--- src/rtl/pipe_ctrl_pkg.sv ---
// Shared types for the pipeline stall/flush controller.
package pipe_ctrl_pkg;

    typedef logic [4:0]  regid_t;
    typedef logic [31:0] word_t;

    localparam regid_t R0 = 5'd0;

    typedef enum logic [1:0] {
        RUN,
        LU_STALL,
        DMEM_WAIT,
        IMEM_WAIT
    } pc_state_t;

    // Wide enough for LOAD_USE_CYCLES-1 with LOAD_USE_CYCLES up to 3.
    localparam int LU_CNT_W = 2;
    typedef logic [LU_CNT_W-1:0] lu_cnt_t;

endpackage

--- src/rtl/pipe_ctrl_hazard_detect.sv ---
// Load-use hazard check between the Decode sources and the load in Execute.
module hazard_detect
    import pipe_ctrl_pkg::*;
(
    input  regid_t d_src_a_i,
    input  regid_t d_src_b_i,
    input  logic   d_src_a_ok_i,
    input  logic   d_src_b_ok_i,
    input  regid_t e_dst_m_i,
    output logic   load_use_o
);

    logic hit_a, hit_b;

    assign hit_a      = d_src_a_ok_i && (d_src_a_i == e_dst_m_i);
    assign hit_b      = d_src_b_ok_i && (d_src_b_i == e_dst_m_i);
    assign load_use_o = (e_dst_m_i != R0) && (hit_a || hit_b);

endmodule

--- src/rtl/pipe_ctrl.sv ---
// Pipeline stall/bubble/redirect controller.
// Optional stall-cycle counter port enabled by defining PIPE_CTRL_PERF_EN.
module pipe_ctrl
    import pipe_ctrl_pkg::*;
#(
    parameter int LOAD_USE_CYCLES = 1
) (
    input  logic   clk,
    input  logic   reset,
    input  regid_t d_src_a,
    input  regid_t d_src_b,
    input  logic   d_src_a_ok,
    input  logic   d_src_b_ok,
    input  regid_t e_dst_m,
    input  logic   d_br_taken,
    input  word_t  d_br_target,
    input  logic   i_busy,
    input  logic   d_busy,
    output logic   stall_f,
    output logic   stall_d,
    output logic   stall_e,
    output logic   stall_m,
    output logic   bubble_e,
    output logic   bubble_w,
    output logic   redir_valid,
    output word_t  redir_pc
`ifdef PIPE_CTRL_PERF_EN
    ,
    output word_t  perf_stall_cnt
`endif
);

    localparam lu_cnt_t LU_INIT = lu_cnt_t'(LOAD_USE_CYCLES - 1);

    pc_state_t state_q, state_d;
    lu_cnt_t   cnt_q, cnt_d;
    logic      pend_q, pend_d;
    word_t     pc_q, pc_d;

    logic lu_hazard, run_eval;
    logic sf, sd, se, sm, be, bw;

    hazard_detect u_hazard (
        .d_src_a_i    (d_src_a),
        .d_src_b_i    (d_src_b),
        .d_src_a_ok_i (d_src_a_ok),
        .d_src_b_ok_i (d_src_b_ok),
        .e_dst_m_i    (e_dst_m),
        .load_use_o   (lu_hazard)
    );

    always_ff @(posedge clk or posedge reset) begin
        if (reset) begin
            state_q <= RUN;
            cnt_q   <= '0;
            pend_q  <= 1'b0;
            pc_q    <= '0;
        end else begin
            state_q <= state_d;
            cnt_q   <= cnt_d;
            pend_q  <= pend_d;
            pc_q    <= pc_d;
        end
    end

    // Any cycle that falls back to RUN re-evaluates the RUN rules, so a hazard
    // or fetch miss present on the resume cycle is never skipped.
    always_comb begin
        state_d  = state_q;
        cnt_d    = cnt_q;
        {sf, sd, se, sm, be, bw} = '0;
        run_eval = 1'b0;
        if (d_busy) begin
            {sf, sd, se, sm, be, bw} = 6'b111101;
            state_d = DMEM_WAIT;
        end else begin
            case (state_q)
                LU_STALL, DMEM_WAIT: begin
                    // A frozen count resumes right on the DMEM exit cycle.
                    if (cnt_q != '0) begin
                        {sf, sd, be} = 3'b111;
                        cnt_d   = cnt_q - lu_cnt_t'(1);
                        state_d = LU_STALL;
                    end else begin
                        run_eval = 1'b1;
                    end
                end
                IMEM_WAIT: begin
                    if (i_busy) {sf, sd, be} = 3'b111;
                    else        run_eval = 1'b1;
                end
                default: run_eval = 1'b1;
            endcase
            if (run_eval) begin
                state_d = RUN;
                cnt_d   = '0;
                if (lu_hazard) begin
                    {sf, sd, be} = 3'b111;
                    state_d = LU_STALL;
                    cnt_d   = LU_INIT;
                end else if (i_busy) begin
                    {sf, sd, be} = 3'b111;
                    state_d = IMEM_WAIT;
                end
            end
        end
    end

    always_comb begin
        pend_d = pend_q;
        pc_d   = pc_q;
        if (d_br_taken && !sd) begin
            pend_d = 1'b1;
            pc_d   = d_br_target;
        end else if (!sf) begin
            pend_d = 1'b0;
        end
    end

    assign stall_f     = sf & ~reset;
    assign stall_d     = sd & ~reset;
    assign stall_e     = se & ~reset;
    assign stall_m     = sm & ~reset;
    assign bubble_e    = be & ~reset;
    assign bubble_w    = bw & ~reset;
    assign redir_valid = pend_q;
    assign redir_pc    = pc_q;

`ifdef PIPE_CTRL_PERF_EN
    word_t perf_q;

    always_ff @(posedge clk or posedge reset) begin
        if (reset)        perf_q <= '0;
        else if (stall_f) perf_q <= perf_q + word_t'(1);
    end

    assign perf_stall_cnt = perf_q;
`endif

endmodule

--- config.mk ---
export PLATFORM = asap7
export DESIGN_NAME = pipe_ctrl
export DESIGN_NICKNAME = d
export VERILOG_FILES = /design/src/rtl/pipe_ctrl_pkg.sv /design/src/rtl/pipe_ctrl_hazard_detect.sv /design/src/rtl/pipe_ctrl.sv
export SDC_FILE = /design/constraint.sdc
export NUM_CORES = 1
export LEC_CHECK = 0
export ABC_AREA = 1
export BUFFER_PORTS_ARGS = -buffer_cell BUFx2_ASAP7_75t_R
export CAP_MARGIN = 20
export CORE_MARGIN = 1
export CORE_UTILIZATION = 38
export CORNER = TC
export DETAILED_ROUTE_END_ITERATION = 6
export PLACE_DENSITY = 0.72
export RECOVER_POWER = 25
export SLEW_MARGIN = 15
export SYNTH_ARGS = -nofsm -noshare
export SYNTH_HDL_FRONTEND = slang
export SYNTH_SLANG_ARGS = --single-unit
--- constraint.sdc ---
# times in ps, capacitances in fF
create_clock -name clk -period 380 [get_ports clk]
set_clock_uncertainty 15 [all_clocks]
set_input_delay 38 -clock clk [delete_from_list [all_inputs] [get_ports clk]]
set_output_delay 38 -clock clk [all_outputs]
set_load 5 [all_outputs]
==> out/metrics.csv, run 1 <==
stage;metric;value;unit
finish;fillers;508;
min_path;hold path depth;4;
setup_path;worst r2r src;state_q[0];
floorplan;Placeable Area;106;sq um
global_route;first-pass GRT wire length;1200;um
clocking;worst skew pair latency;51;ps
finish;most frequent cells in the layout;BUFx2 (130), INVx1 (42), DFFASRHQNx1 (37), TIEHIx1 (37), OAI21x1 (35);
floorplan;Die Ht;12.4;um
drt;via count;2453;
setup_path;critical-path cell list;XNOR2x1 -> AOI21x1 -> NOR2x1 -> INVx2 -> OA21x2 -> AND2x2 -> BUFx2;
finish;Final #Nets;451;
placed_design;# port buffers;92;
setup_path;Crit. path cell count;7;
floorplan;chip width;12.4;um
setup_path;worst path required time;327;ps
job;max cap viols;0;
logic_synthesis;warnings from Yosys;1;
min_path;Worst Hold Class;primary input to register;
finish;commonest non-fill, non-tap cell in the layout;BUFx2;
timing;# setup viols final;0;
finish;Register Area;14.0;sq um
setup_path;Worst setup EP type;primary output;
logic_synthesis;Post-Synthesis Cells;239;
floorplan;# IOs;93;
clocking;PostCTS Resize Cnt;0;
placed_design;Post-DP HPWL;550;um
setup_path;reg-to-reg slack, setup;59;ps
setup_path;delay-heaviest family, CP;flip-flops;
logic_synthesis;syn_area_per_cell;0.171;sq um
power_and_ir_drop;Leak;33.6;nW
clocking;clock tree buffer depth;2;
clocking;CTS tree;built;
floorplan;Initial Util;38.6;%
power_and_ir_drop;VDD IR-drop max;2480;uV
outcome;outcome;completed;
drt;M3 WL post-DR;334;um
drt;DRT antenna net count;0;
floorplan;Core Rows;38;
clocking;CTS root buffer;BUFx2;
logic_synthesis;Distinct cells, synth;27;
floorplan;Die ar.;153;sq um
global_route;grt ovf;0;
global_route;All-Layer GR Usage;6.02;%
timing;Final Critical Period;355;ps
placed_design;final weighted congestion in routability-driven placement;0.521;
timing;Hold Vio Cnt, Final;0;
power_and_ir_drop;PD cells;6700;nW/um^2
setup_path;Crit path largest cell delay;75;ps
clocking;CTS Buf Count;5;
setup_path;critical path startpoint;state_q[0];
logic_synthesis;Yosys reg bits;37;
timing;Setup TNS Final;0;ps
setup_path;Setup crit start kind;register;
setup_path;CP max FO;3;
clocking;TritonCTS Sinks;37;
drt;final wirelength;695;um
timing;Slew HR;48.5;%
finish;ratio of cells with drive above 1 in the final layout;52.1;%
timing;Final period util;93.4;%
clocking;H-tree lvl count;2;
finish;synth-to-layout area growth;29.3;%
timing;Final Max Tran Viols;0;
drt;DRT Pass-1 Iters;3;
timing;measured slew at the worst slew-check pin;165;ps
timing;highest clock rate;2.82;GHz
logic_synthesis;synthesized area;40.8;sq um
finish;diode count;0;
timing;RSZ-0062 raised after global routing;false;
logic_synthesis;sequential share of the synthesized area;34.3;%
global_route;largest net degree at the start of global routing;38;
drt;drt wl/cell;1.47;um
finish;area of the multi-input gates;22.5;sq um
clocking;hold_buf cts;32;
clocking;CTS clk-pin slew, worst paths;31;ps
setup_path;worst r2r path cells;8;
min_path;critical hold path startpoint;i_busy;
drt;drt drc;0;
drt;M2 Wirelength;244;um
setup_path;Critical Path AT;302;ps
clocking;# Post-CTS Setup Buffers;0;
timing;final critical-path setup slack;24.9;ps
finish;post-layout util;49.9;%
setup_path;Crit Path Category;register to primary output;
drt;WL M4;70;um
drt;Iteration-0 DRC Markers;45;
setup_path;Worst Path Buf+Inv;2;
drt;via density per instance;5.19;
global_route;vias in the first global route;2715;
setup_path;CP max stage cell;DFFASRHQNx1;
power_and_ir_drop;Tot Pwr;0.000354;W
placed_design;DP Worst Slack;66.7;ps
[final timing paths]
path / endpoint
hold / removal: state_q[1]
max in group asynchronous: redir_pc[5]
setup / recovery: bubble_e
setup reg to reg: redir_pc[4]
min in group asynchronous: state_q[0]
hold reg to reg: redir_valid
[worst register-to-register path, stage by stage (launching register included)]
cell,delay [ps]
DFFASRHQNx1,75
XNOR2x1,34
AOI21x1,24
NOR2x1,27
INVx2,19
NOR3x2,22
BUFx6f,43
NAND3x2,49
NAND2x2,11
[stage by stage]
step,hold WS [ps],cell area [sq um],cells
2_1_floorplan,30.8,42.4,275
3_3_place_gp,42.0,49.9,434
3_5_place_dp,42.6,49.9,434
4_1_cts,2.96,52.8,473
5_1_grt,1.30,52.8,473
6_report,4.88,52.8,473
[synth_stat cells]
| cell type | n | area (sq um) |
|---|---|---|
| NAND2x1 | 6 | 0.525 |
| OR3x1 | 1 | 0.0875 |
| AOI21x1 | 2 | 0.233 |
| BUFx12f | 3 | 0.787 |
| NOR3x2 | 1 | 0.292 |
| OR4x1 | 1 | 0.102 |
| OAI21x1 | 35 | 4.08 |
| BUFx3 | 2 | 0.175 |
| TIEHIx1 | 1 | 0.0437 |
| NOR2x1 | 11 | 0.962 |
| XNOR2x1 | 1 | 0.175 |
| NAND3x2 | 28 | 8.16 |
| BUFx12 | 3 | 0.700 |
| AND2x2 | 1 | 0.0875 |
| NAND3x1 | 7 | 1.12 |
| XOR2x2 | 4 | 0.642 |
| NAND2x2 | 28 | 4.08 |
| BUFx2 | 7 | 0.510 |
| AND3x1 | 2 | 0.175 |
| DFFASRHQNx1 | 37 | 14.0 |
| INVx2 | 2 | 0.117 |
| XOR2x1 | 6 | 1.05 |
| INVx1 | 43 | 1.88 |
| OA21x2 | 2 | 0.204 |
| NOR2x2 | 2 | 0.292 |
| BUFx6f | 1 | 0.146 |
| AO21x1 | 2 | 0.175 |
[state kept, by name, summed over array words and instances, names as in the netlist]
| register | cells |
|---|---|
| redir_pc | 32 |
| cnt_q | 2 |
| state_q | 2 |
| redir_valid | 1 |
[metal layers]
metal  vias to the layer above  GRT usage, %  share of wire [%]
M1                         984             -                  -
M2                        1299          11.8                 35
M5                           0          2.67                6.6
M4                          46          2.87                 10
M3                         124          12.3                 48
M6                           0             0                  0
M7                           -             0                  0
[power breakdown]
group / internal (W) / switching (W)
Combinational: 0.0000608 / 0.000112
Clock: 0.0000248 / 0.0000359
Sequential: 0.000114 / 0.00000577
Total: 0.000200 / 0.000154
[cell type report]
cell class | instances | area share [%]
tie | 37 | 3.06
tap | 76 | 4.20
multi-input combinational | 140 | 42.5
timing repair buffer | 131 | 18.7
sequential | 37 | 26.6
clock buffer | 7 | 1.16
inverter | 45 | 3.81
[kinds of logic (layout without fill, tap and decap cells)]
family	count (synthesis)	count (layout)	synth area share, %
AOI/OAI and AO/OA	41	41	11.5
xor gates and xnor gates	11	11	4.57
buffers and inverters	61	183	10.6
DFF	37	37	34.3
other	1	37	0.107
and+or+nand+nor	88	88	38.9
(Power assumes the default switching activity.)
==> run 2, diff against run 1 <==
CORE_ASPECT_RATIO = 1.2   (was unset)
==> run 2 against run 1 <==
Die area is 0.12% higher. Critical path depth stayed put. Core utilization is 1.1 points higher. Critical endpoint unchanged. Sequential share of layout area is 0.15 points lower. Sequential power hardly changed. Via count is 0.98% higher. Sequential cell count stayed put. Highest routed layer unchanged. Combinational power hardly changed. Worst setup slack better by 2.4 ps. Global-route usage is 0.12 points higher. First-iteration DRC count is 8.9% higher. Critical path type unchanged. Clock power is 16% higher.
==> out/metrics.csv, run 2 (same netlist as run 1, synthesis figures left out) <==
stage;metric;value;unit;change
outcome;outcome;completed;;
clocking;CTS Buf Count;5;;unchanged
drt;final wirelength;714;um;+2.7%
setup_path;Crit Path Category;register to primary output;;
finish;fillers;523;;+3.0%
drt;via density per instance;5.18;;about the same
timing;Final period util;92.8;%;-0.63 points
drt;drt drc;0;;unchanged
timing;Slew HR;35.5;%;-13 points
drt;M3 WL post-DR;356;um;+6.6%
setup_path;Setup crit start kind;register;;
floorplan;chip width;11.5;um;-7.3%
clocking;CTS root buffer;BUFx4;;
timing;Final Max Tran Viols;0;;unchanged
floorplan;# IOs;93;;unchanged
setup_path;worst r2r src;state_q[0];;
setup_path;Worst R2R End;redir_pc[15];;
timing;RSZ-0062 raised after global routing;false;;
setup_path;CP max FO;3;;unchanged
floorplan;Placeable Area;104;sq um;-1.7%
global_route;largest net degree at the start of global routing;38;;unchanged
clocking;clock tree buffer depth;2;;unchanged
min_path;Hold Path Sink;state_q[1];;
drt;DRT antenna net count;0;;unchanged
global_route;All-Layer GR Usage;6.14;%;+0.12 points
setup_path;reg-to-reg slack, setup;62;ps;+4 ps
setup_path;worst r2r path cells;8;;unchanged
finish;most frequent cells in the layout;BUFx2 (125), INVx1 (42), DFFASRHQNx1 (37), TIEHIx1 (37), OAI21x1 (35);;
global_route;first-pass GRT wire length;1220;um;+2.2%
placed_design;# port buffers;92;;unchanged
timing;highest clock rate;2.84;GHz;+0.68%
setup_path;worst path required time;327;ps;about the same
min_path;Worst Hold Class;primary input to register;;
finish;ratio of cells with drive above 1 in the final layout;52.0;%;-0.12 points
global_route;grt ovf;0;;unchanged
job;max cap viols;0;;unchanged
power_and_ir_drop;VDD IR-drop max;2160;uV;-13%
setup_path;Worst setup EP type;primary output;;
min_path;critical hold path startpoint;i_busy;;
drt;Iteration-0 DRC Markers;49;;+8.9%
drt;via count;2477;;+0.98%
timing;Setup TNS Final;0;ps;unchanged
finish;commonest non-fill, non-tap cell in the layout;BUFx2;;
timing;Final Critical Period;353;ps;-2.39 ps
drt;WL M4;62;um;-11%
clocking;# Post-CTS Setup Buffers;0;;unchanged
floorplan;Die Ht;13.4;um;+8.0%
clocking;TritonCTS Sinks;37;;unchanged
power_and_ir_drop;Leak;33.9;nW;+0.93%
setup_path;Critical Path AT;300;ps;-2 ps
floorplan;Die ar.;153;sq um;+0.12%
clocking;H-tree lvl count;2;;unchanged
finish;synth-to-layout area growth;30.1;%;
clocking;CTS tree;built;;
power_and_ir_drop;Tot Pwr;0.000364;W;+3.0%
placed_design;final weighted congestion in routability-driven placement;0.530;;+1.6%
power_and_ir_drop;PD cells;6860;nW/um^2;+2.5%
finish;number of flip-flops in the largest register;32;;unchanged
placed_design;Post-DP HPWL;569;um;+3.3%
timing;Hold Vio Cnt, Final;0;;unchanged
timing;measured slew at the worst slew-check pin;206;ps;+41.5 ps
floorplan;Core Rows;41;;+7.9%
drt;drt wl/cell;1.49;um;+1.7%
drt;Highest Signal Layer;M5;;
finish;Final #Nets;450;;-0.22%
floorplan;Initial Util;39.3;%;+0.67 points
clocking;worst skew pair latency;54;ps;+3 ps
finish;diode count;0;;unchanged
drt;M2 Wirelength;250;um;+2.5%
clocking;CTS clk-pin slew, worst paths;21;ps;-11 ps
min_path;hold path depth;4;;unchanged
timing;# setup viols final;0;;unchanged
drt;DRT Pass-1 Iters;3;;unchanged
global_route;vias in the first global route;2638;;-2.8%
run 2: changes by cell type in the layout (fill, tap and decap cells not counted):
cell and delta:
BUFx10 +1, BUFx2 -5, BUFx3 -1, BUFx4 +5, BUFx6f -1
run 2: worst max-delay path, stage by stage (launching register included):
cell and delay (ps):
DFFASRHQNx1 71, XNOR2x1 33, AOI21x1 23, NOR2x1 26
INVx2 19, OA21x2 25, AND2x2 20, BUFx2 27
run 2: how the worst max path moves through the flow:
stage,to,slack (ps),cells past startpoint,startpoint
2_1_floorplan,stall_f,22,8,state_q[0]
3_3_place_gp,redir_pc[6],64,8,state_q[1]
3_5_place_dp,redir_pc[4],62,8,state_q[1]
4_1_cts,bubble_e,26,7,state_q[0]
5_1_grt,bubble_e,14,7,state_q[0]
6_report,bubble_e,27,7,state_q[0]
run 2: layout make-up:
class | instances | area [sq um] | share of cell area [%]
inverter | 45 | 2.01 | 3.79
tie | 37 | 1.62 | 3.05
clock buffer | 7 | 0.758 | 1.43
multi-input combinational | 140 | 22.5 | 42.3
tap | 82 | 2.39 | 4.50
sequential | 37 | 14.0 | 26.4
timing repair buffer | 130 | 9.86 | 18.6
run 2: what timing repair did:
item	4_1_cts	5_1_grt
endpoints found under the hold margin	32	0
resized for setup	0	0
hold buffers	32	0
run 2: metrics by stage:
stage	hold slack (ps)	instances	setup WS [ps]	cell area [sq um]	utilization (%)
floorplan	30.8	275	22.5	42.4	-
global placement	41.8	439	64.2	50.0	48.1
detailed placement	42.6	439	61.9	50.0	48.1
CTS	2.34	478	26.2	53.1	51.1
global route	2.64	478	13.5	53.1	51.1
finish	3.25	478	27.3	53.1	51.1
run 2: report_power, final:
group / internal, W / switching (W)
logic: 0.0000608 / 0.000113
clock network: 0.0000352 / 0.0000350
registers: 0.000115 / 0.00000586
total: 0.000211 / 0.000153
run 2: routing by layer:
metal	track usage, %	vias up
M1	-	978
M2	12.3	1323
M3	12.2	129
M4	3.05	47
M5	2.69	0
M6	0	0
M7	0	-
==> run 3, diff against run 2 <==
CORE_UTILIZATION = 35   (was 38)
PLACE_DENSITY = 0.68   (was 0.72)
==> run 3 against run 2 <==
Critical path depth unchanged. Routed wire length rose by 5.2%. Core utilization fell by 4.4 points. Fmax decreased by 0.15%. Sequential cell count unchanged. Critical endpoint unchanged. Largest power group unchanged.
==> out/metrics.csv, run 3 (same netlist as run 1, synthesis figures left out) <==
stage;metric;value;unit;change
global_route;M4 Usage GRT;2.66;%;-0.39 points
timing;Hold Vio Cnt, Final;0;;unchanged
finish;Final Non-Filler Cells;482;;+0.84%
finish;diode count;0;;unchanged
timing;highest clock rate;2.83;GHz;-0.15%
placed_design;final weighted congestion in routability-driven placement;0.520;;-1.7%
drt;drt wl/cell;1.56;um;+4.3%
drt;via density per instance;5.23;;+0.93%
timing;Slew HR;29.0;%;-6.5 points
timing;measured slew at the worst slew-check pin;227;ps;+20.7 ps
finish;Final #Nets;451;;+0.22%
setup_path;Crit Path Category;register to primary output;;
finish;synth-to-layout area growth;30.3;%;
setup_path;critical-path cell list;XNOR2x1 -> AOI21x1 -> NOR2x1 -> INVx2 -> OA21x2 -> AND2x2 -> BUFx2;;
timing;Setup TNS Final;0;ps;unchanged
floorplan;Die ar.;164;sq um;+7.2%
power_and_ir_drop;Leak;33.9;nW;-0.17%
drt;Iteration-0 DRC Markers;6;;-88%
outcome;outcome;completed;;
drt;DRT Pass-1 Iters;4;;+1
global_route;grt M3 use;12.5;%;+0.31 points
timing;RSZ-0062 raised after global routing;false;;
global_route;busiest grt layer;M3;;
drt;via count;2521;;+1.8%
power_and_ir_drop;Net Sw Power;0.000154;W;+0.41%
finish;area of the multi-input gates;22.5;sq um;unchanged
setup_path;Setup crit start kind;register;;
setup_path;Worst setup EP type;primary output;;
power_and_ir_drop;power share of the combinational group;47.5;%;about the same
finish;ratio of cells with drive above 1 in the final layout;52.0;%;unchanged
drt;DRT antenna net count;0;;unchanged
clocking;CTS root buffer;BUFx4;;
job;max cap viols;0;;unchanged
clocking;H-tree lvl count;2;;unchanged
clocking;CTS tree;built;;
setup_path;Worst Path Buf+Inv;2;;unchanged
timing;Final Critical Period;353;ps;+0.513 ps
clocking;CTS Buf Count;5;;unchanged
finish;most frequent cells in the layout;BUFx2 (124), INVx1 (42), DFFASRHQNx1 (37), TIEHIx1 (37), OAI21x1 (35);;
clocking;TritonCTS Sinks;37;;unchanged
floorplan;# IOs;93;;unchanged
setup_path;Crit path largest cell delay;71;ps;about the same
setup_path;CP max stage cell;DFFASRHQNx1;;
clocking;PostCTS Resize Cnt;0;;unchanged
power_and_ir_drop;Pint;0.000211;W;-0.15%
timing;# setup viols final;0;;unchanged
drt;final wirelength;751;um;+5.2%
floorplan;chip width;11.9;um;+3.5%
global_route;M2 GRT Util;11.8;%;-0.52 points
min_path;Worst Hold Class;primary input to register;;
power_and_ir_drop;sw frac;42.3;%;+0.14 points
power_and_ir_drop;VDD IR-drop max;2560;uV;+19%
timing;Final Max Tran Viols;0;;unchanged
placed_design;Post-DP HPWL;577;um;+1.5%
clocking;worst skew pair latency;54;ps;about the same
finish;fillers;557;;+6.5%
setup_path;CP max FO;3;;unchanged
global_route;grt ovf;0;;unchanged
floorplan;Core Rows;43;;+4.9%
global_route;vias in the first global route;2716;;+3.0%
global_route;largest net degree at the start of global routing;38;;unchanged
finish;commonest non-fill, non-tap cell in the layout;BUFx2;;
power_and_ir_drop;clock power share;19.4;%;about the same
floorplan;Die Ht;13.8;um;+3.6%
floorplan;Initial Util;35.8;%;-3.5 points
global_route;All-Layer GR Usage;6.08;%;-0.065 points
finish;Register Area;14.0;sq um;unchanged
finish;number of flip-flops in the largest register;32;;unchanged
drt;drt drc;0;;unchanged
setup_path;worst path required time;327;ps;about the same
setup_path;delay-heaviest family, CP;flip-flops;;
power_and_ir_drop;sequential share of power;33.1;%;about the same
setup_path;Critical Path AT;300;ps;about the same
clocking;clock tree buffer depth;2;;unchanged
placed_design;# port buffers;92;;unchanged
global_route;first-pass GRT wire length;1270;um;+4.0%
power_and_ir_drop;PD cells;6850;nW/um^2;-0.10%
clocking;CTS clk-pin slew, worst paths;21;ps;about the same
timing;Final period util;92.9;%;+0.14 points
placed_design;placed cells;444;;+1.1%
floorplan;Placeable Area;114;sq um;+9.7%
run 3: area by class of cell:
cell class                      instances  area share [%]
Multi-Input combinational cell        140            42.2
Timing Repair Buffer                  131            18.6
Tap cell                               86            4.71
Inverter                               45            3.78
Sequential cell                        37            26.4
Tie cell                               37            3.04
Clock buffer                            6            1.34
run 3: stage by stage:
stage	setup slack [ps]	hold WS, ps	area (sq um)	power [W]	util (%)
floorplan	22.5	30.8	42.4	0.000252	-
global placement	78.6	41.7	50.2	0.000291	44.0
detailed placement	73.0	41.6	50.2	0.000293	44.0
CTS	23.7	3.90	53.2	0.000370	46.7
global route	13.2	3.10	53.2	0.000380	46.6
finish	26.8	4.38	53.2	0.000365	46.6
run 3: path summary, 6_finish.rpt:
kind                              from           end  slack, ps  depth (start not counted)
setup / recovery            state_q[0]      bubble_e         27                          7
min in group asynchronous        reset  redir_pc[19]         29                          3
hold reg to reg            redir_valid   redir_valid         41                          1
setup reg to reg            state_q[1]   redir_pc[4]         70                          8
max in group asynchronous        reset   redir_pc[0]        282                          3
hold / removal                  i_busy    state_q[1]          4                          4
run 3: repair_timing:
item                       4_1_cts  5_1_grt
hold buffers                    32        0
hold endpoints to repair        32        0
setup buffers                    0        0
setup endpoints to repair        0        0
run 3: power groups by stage:
stage | Sequential [W] | Clock, W | Combinational [W]
finish | 0.000121 | 0.0000708 | 0.000173
detailed placement | 0.000123 | 0 | 0.000170
floorplan | 0.000123 | 0 | 0.000130
CTS | 0.000121 | 0.0000737 | 0.000175
global route | 0.000121 | 0.0000770 | 0.000182
global placement | 0.000123 | 0 | 0.000168
run 3: tightest hold or removal path, cell delays in order:
cell	delay [ps]
BUFx2	18
INVx1	8
OR3x1	17
OAI21x1	9
run 3: per-layer routing:
layer / vias to the layer above / wire length, um
M2: 1349 / 248
M7: - / 0
M4: 49 / 73
M1: 975 / -
M5: 0 / 44
M6: 0 / 0
M3: 148 / 384
